**src/rtl/cdc_pkg.sv**
```systemverilog
// Shared types and defaults for the toggle req/ack clock-domain crossing.
// Both the launching and the capturing ends import this package.
package cdc_pkg;

   typedef enum logic {
      IDLE     = 1'b0,
      WAIT_ACK = 1'b1
   } hs_state_t;

   localparam int DEF_DATA_WIDTH  = 8;
   localparam int DEF_SYNC_STAGES = 2;

endpackage

```
**src/rtl/sync_bit_chain.sv**
```systemverilog
// Single-bit multi-flop synchronizer for a level/toggle signal.
// Synchronous active-high reset clears every stage.
module sync_bit_chain #(
   parameter int SYNC_STAGES = 2
) (
   input  logic CLK,
   input  logic RST,
   input  logic async_bit,
   output logic sync_bit
);

   logic [SYNC_STAGES-1:0] chain;

   always_ff @(posedge CLK) begin
      if (RST) begin
         chain <= '0;
      end else begin
         chain <= {chain[SYNC_STAGES-2:0], async_bit};
      end
   end

   assign sync_bit = chain[SYNC_STAGES-1];

endmodule

```
**src/rtl/cdc_hs_tx.sv**
```systemverilog
// Launching end of the toggle handshake: captures a word, toggles REQ_TGL,
// and waits for the synchronized acknowledge toggle to match it.
module cdc_hs_tx
   import cdc_pkg::*;
#(
   parameter int DATA_WIDTH  = DEF_DATA_WIDTH,
   parameter int SYNC_STAGES = DEF_SYNC_STAGES
) (
   input  logic                  CLK,
   input  logic                  RST,
   input  logic [DATA_WIDTH-1:0] SRC_DATA,
   input  logic                  SRC_VALID,
   output logic                  SRC_READY,
   output logic [DATA_WIDTH-1:0] DATA_HOLD,
   output logic                  REQ_TGL,
   input  logic                  ACK_TGL,
   output logic                  BUSY,
   output logic                  DONE,
   output logic                  PROTO_ERR
);

   hs_state_t state;
   logic      ack_s;
   logic      ack_prev;

   sync_bit_chain #(
      .SYNC_STAGES(SYNC_STAGES)
   ) u_ack_sync (
      .CLK       (CLK),
      .RST       (RST),
      .async_bit (ACK_TGL),
      .sync_bit  (ack_s)
   );

   always_ff @(posedge CLK) begin
      if (RST) begin
         state     <= IDLE;
         DATA_HOLD <= '0;
         REQ_TGL   <= 1'b0;
         ack_prev  <= 1'b0;
         DONE      <= 1'b0;
         PROTO_ERR <= 1'b0;
      end else begin
         ack_prev <= ack_s;
         DONE     <= 1'b0;
         unique case (state)
            IDLE: begin
               // an ack edge with nothing outstanding is a peer fault
               if (ack_s != ack_prev) begin
                  PROTO_ERR <= 1'b1;
               end
               if (SRC_VALID) begin
                  DATA_HOLD <= SRC_DATA;
                  REQ_TGL   <= ~REQ_TGL;
                  state     <= WAIT_ACK;
               end
            end
            WAIT_ACK: begin
               if (ack_s == REQ_TGL) begin
                  state <= IDLE;
                  DONE  <= 1'b1;
               end
            end
         endcase
      end
   end

   assign SRC_READY = (state == IDLE) & ~RST;
   assign BUSY      = (state == WAIT_ACK);

endmodule
```
**config.mk**
```make
export PLATFORM = ihp-sg13g2
export DESIGN_NAME = cdc_hs_tx
export DESIGN_NICKNAME = d
export VERILOG_FILES = /design/src/rtl/cdc_pkg.sv /design/src/rtl/sync_bit_chain.sv /design/src/rtl/cdc_hs_tx.sv
export SDC_FILE = /design/constraint.sdc
export NUM_CORES = 1
export LEC_CHECK = 0
export ABC_AREA = 1
export BUFFER_PORTS_ARGS = -buffer_cell sg13g2_buf_2
export CAP_MARGIN = 15
export CORE_AREA = 22 22 85 88
export CTS_BUF_LIST = sg13g2_buf_16
export CTS_CLUSTER_DIAMETER = 150
export CTS_CLUSTER_SIZE = 5
export DETAILED_ROUTE_END_ITERATION = 7
export DIE_AREA = 0 0 107 110
export GPL_ROUTABILITY_DRIVEN = 1
export PLACE_DENSITY = 0.64
export SYNTH_ARGS = -nofsm -noshare
export SYNTH_HDL_FRONTEND = slang
export SYNTH_SLANG_ARGS = --single-unit
```
**constraint.sdc**
```tcl
create_clock -name CLK -period 0.9 [get_ports CLK]
set_input_delay 0.045 -clock CLK [delete_from_list [all_inputs] [get_ports CLK]]
set_output_delay 0.045 -clock CLK [all_outputs]
set_load 0.03 [all_outputs]
```
# Word-level counts from Yosys, hierarchy flattened
# Cells that the tools add are included.
totals:
  wordCells: 20
  register_bits: 15
  output_inout_bits: 13
classes:
  reduce_logical: 3
  muxes: 4
  n_eq_ne: 2
  n_bitwise: 4
op_table:
  columns: ["op", "n"]
  rows:
  - ["$reduce_and A2 Y1", 2]
  - ["$mux W1", 3]
  - ["$not A1 Y1", 3]
  - ["$pmux W1 S2", 1]
  - ["$reduce_or A2 Y1", 1]
  - ["$and A1 B1 Y1", 1]
  - ["$eq A1 B1 Y1", 1]
  - ["$ne A1 B1 Y1", 1]

# Longest topological paths before layout
logic_depth:
  word_depth: 3
  ltp_mapped: 6

# Modules after synthesis
# Synthesis repeated with hierarchy kept, for this count alone.
hier_totals:
  cells_unflattened: 84
  hier_area_um2: 1293.7
modules_own_cells:
  columns: ["module", "cells_each", "instances", "seq_area_each_um2", "area_each_um2"]
  rows:
  - ["cdc_hs_tx", 77, 1, 636.9, 1152.1]
  - ["sync_bit_chain", 7, 1, 98.0, 141.5]

# Worst setup path before layout
# OpenSTA, ideal clock, no wires.
synth_path:
  path_kind: "reg-to-reg"
  start: "register state, in the netlist BUSY"
  end: "register PROTO_ERR"
  stages_incl_launch_ff: 4
  path_buffers: 0
  arrival_time_ps: 722
  required_ps: 781
  setup_ps: 119
  path_slack_ps: 59
  period_less_slack_ps: 841
  cell_sequence: "dfrbpq_1 nor2_1 nand3_1 nand2_1"
synth_via:
  elab_chain_len: 2
synth_rtl:
  columns: ["item", "line_no", "source"]
  rows:
  - ["start: declaration", "cdc_hs_tx.sv:22", "hs_state_t state;"]
  - ["start signal: assignment", "cdc_hs_tx.sv:37", "state <= IDLE;"]
  - ["start signal: assignment", "cdc_hs_tx.sv:55", "state <= WAIT_ACK;"]
  - ["start signal: assignment", "cdc_hs_tx.sv:60", "state <= IDLE;"]
  - ["$not A1 Y1 (no line)", null, null]
  - ["$reduce_and A2 Y1 (no line)", null, null]
  - ["end signal: assignment", "cdc_hs_tx.sv:42", "PROTO_ERR <= 1'b0;"]
  - ["end signal: assignment", "cdc_hs_tx.sv:50", "PROTO_ERR <= 1'b1;"]
  - ["end: declaration", "cdc_hs_tx.sv:19", "output logic PROTO_ERR"]
# No other way between the ends.
# A chain may end at the register's enable or synchronous reset.

# Worst setup path after layout
layout_path:
  start: "register state, in the netlist BUSY"
  end: "register DATA_HOLD[5]"
layout_via:
  elab_chain_len: 2
layout_rtl:
  columns: ["item", "line_no", "source"]
  rows:
  - ["$not A1 Y1 (no line)", null, null]
  - ["$reduce_and A2 Y1 (no line)", null, null]
  - ["end signal: assignment", "cdc_hs_tx.sv:38", "DATA_HOLD <= '0;"]
  - ["end signal: assignment", "cdc_hs_tx.sv:53", "DATA_HOLD <= SRC_DATA;"]
  - ["end: declaration", "cdc_hs_tx.sv:14", "output logic [DATA_WIDTH-1:0] DATA_HOLD,"]
# No other way between the ends.

==> flow_summary.json <==
{
  "outcome": "completed",
  "intPower_mw": 1.84,
  "ir_worst_vdd_uv": 5210,
  "switchingPower_mw": 0.380,
  "grt_pass1_vias": 589,
  "p_per_area_mw_per_mm2": 1230,
  "relSlewSlack": 0.943,
  "fin_tns_setup_ns": 0,
  "synth_area_leaders": "dfrbpq_1, nand2_1, nor2_1",
  "yosysMostFrequentCell": "nand2_1",
  "dr.pass1.iters": 4,
  "cts_tree": "built",
  "rr_startpoint": "BUSY",
  "setup-violations-final": 0,
  "ys_top_cells_by_count": "nand2_1, nor2_1, dfrbpq_1",
  "finalClockSkew_ns": 0.000848,
  "track_usage": 0.0312,
  "syn-instance-count": 81,
  "clk_pin_slew_ns": 0.02,
  "design_area_mm2": 0.00181,
  "pwr-share-clk": 0.473,
  "fin_util": 0.449,
  "crit_type": "flip-flop to flip-flop",
  "drc": 0,
  "die_w_um": 107,
  "num_vias": 530,
  "synth.distinct_cells": 15,
  "finalHoldViolations": 0,
  "ys_ff_latch": 15,
  "cts_buffers": 5,
  "antenna_found_initial": 0,
  "rrSetupSlack_ns": 0.09,
  "clockBufferDepth": 2,
  "cp_max_fo": 8,
  "grt_pass1_wl_mm": 3.66,
  "holdBufCountCts": 0,
  "viasPerCell": 4.21,
  "synth_largest_area_cell": "dfrbpq_1",
  "htree_levels": 2,
  "overflow": 0,
  "slew_violations": 0,
  "instances_no_fill": 126,
  "core_mm2": 0.00404,
  "worst_slack_ns": 0.0890,
  "min_from": "ACK_TGL",
  "cts-root-buf": "buf_16",
  "min_period_over_period": 0.901,
  "wl_per_cell_um": 18.3,
  "grt_max_degree": 9,
  "nFillCells": 268,
  "rsz0062_at_grt": "no",
  "insertion_delay_ns": 0.13,
  "place_area_mm2": 0.00158,
  "post-route-min-period_ns": 0.811,
  "postCtsSetupBuffers": 0,
  "core.rowCount": 17,
  "worst_pin_slew_ns": 0.143,
  "die_h_um": 110,
  "postRouteAntennaNets": 0,
  "synth_seq_area_share": 0.579,
  "cp_num_buf_inv": 2,
  "r2r-end": "DATA_HOLD[5]",
  "pin_count": 25,
  "ys.warnings.count": 1,
  "cpMaxStageDelayCell": "dfrbpq_1",
  "p_sw_frac": 0.171,
  "reg2reg_depth": 6,
  "drtIter0Drc": 30,
  "syn_to_final_growth_pct": 42.9,
  "p_total_mw": 2.22,
  "place_ws_ns": 0.0638,
  "initial_core_util": 0.314,
  "worstPathArrival_ns": 0.82,
  "timing.fmax_ghz": 1.23,
  "synth_top_area_frac": 0.579,
  "hold-path-endpoint": "u_ack_sync.chain[0]",
  "die-area_mm2": 0.0118,
  "path_cells": "inv_4, nand2_2, buf_2, nand2_1, nand2_1, nor2_1",
  "cp_common_cell": "nand2_1",
  "hold_depth": 2,
  "hp-class": "input pin to flip-flop",
  "fanout_violations": 0,
  "cts.sinks": 15,
  "gp_congestion": 0.488,
  "combPwrFrac": 0.085,
  "cap_violations": 0,
  "cp.required_ns": 0.91,
  "port_buffers": 24,
  "drive_above_1_share": 0.325,
  "diodes": 0,
  "synth_area_per_cell_um2": 15.7,
  "n_tap_cell": 0,
  "dp_hpwl_mm": 1.89,
  "dpl.cell_count": 120,
  "drt_wl_total_mm": 2.30,
  "cp_top_family": "simple AND/OR/NAND/NOR gates",
  "seqPwrFrac": 0.441,
  "final_nets": 139,
  "syn_area_mm2": 0.00127,
  "leakage_nw": 147,
  "synth_ff_type": "dfrbpq_1",
  "hold_ws_ns": 0.0674,
  "startpoint_type": "flip-flop",
  "max_stage_delay_ns": 0.23,
  "worst_setup_path_end_kind": "flip-flop"
}
-- layer usage --
layer   up-vias  global-route usage  wire length, um  part of all wire
Metal1      329                   -                -                 -
Metal2      201              0.0797             1300              0.56
Metal3        0              0.0484             1000              0.44
Metal4        0                   0                0                 0
Metal5        -                   0                0                 0
-- power groups by stage --
stage | logic, mW | registers (mW) | clock network [mW]
after floorplan | 0.0857 | 1.02 | 0
after global placement | 0.188 | 0.984 | 0
after detailed placement | 0.193 | 0.986 | 0
after CTS | 0.193 | 0.981 | 1.07
after global routing | 0.212 | 0.985 | 1.10
final | 0.190 | 0.980 | 1.05
-- cell type report --
type	count	area, um2	share of cell area
tie cells	15	109	0.0601
inverters	12	70.8	0.0390
repair buffers	27	243	0.134
clock buffers	5	227	0.125
clock inverters	1	5.44	0.00300
flip-flops and latches	15	735	0.405
multi-input cells	51	423	0.233
-- kinds of logic after synthesis --
group	synth area share
buf+inv	0.0815
other cells	0.00572
simple gates	0.300
compound gates	0.0215
flops	0.579
xor+xnor	0.0114
-- flip-flops by register name (all words and copies together) (netlist names) --
register / count
PROTO_ERR: 1
ack_prev: 1
BUSY: 1
REQ_TGL: 1
DONE: 1
u_ack_sync.chain: 2
DATA_HOLD: 8
-- how the worst max path moves through the flow --
stage | start | endpoint | slack [ns] | depth (start not counted)
2_1_floorplan | BUSY | PROTO_ERR | 0.06 | 3
3_3_place_gp | BUSY | DATA_HOLD[3] | 0.14 | 6
3_5_place_dp | BUSY | DATA_HOLD[5] | 0.06 | 6
4_1_cts | BUSY | DATA_HOLD[5] | 0.06 | 6
5_1_grt | BUSY | DATA_HOLD[0] | 0.02 | 6
6_report | BUSY | DATA_HOLD[5] | 0.09 | 6
-- what timing repair did --
action	4_1_cts	5_1_grt
endpoints found under the setup margin	0	4
endpoints found under the hold margin	0	0
gates resized for setup	0	1
-- cell usage in the layout (no fill, tap or decap), drive strengths merged --
cell type / count
buf: 32
a21oi: 2
dfrbpq: 15
nand2: 23
tiehi: 15
nor2b: 2
nand3: 2
inv: 13
o21ai: 1
nor2: 20
xnor2: 1
Note: power is estimated with default switching activity, not from simulation.
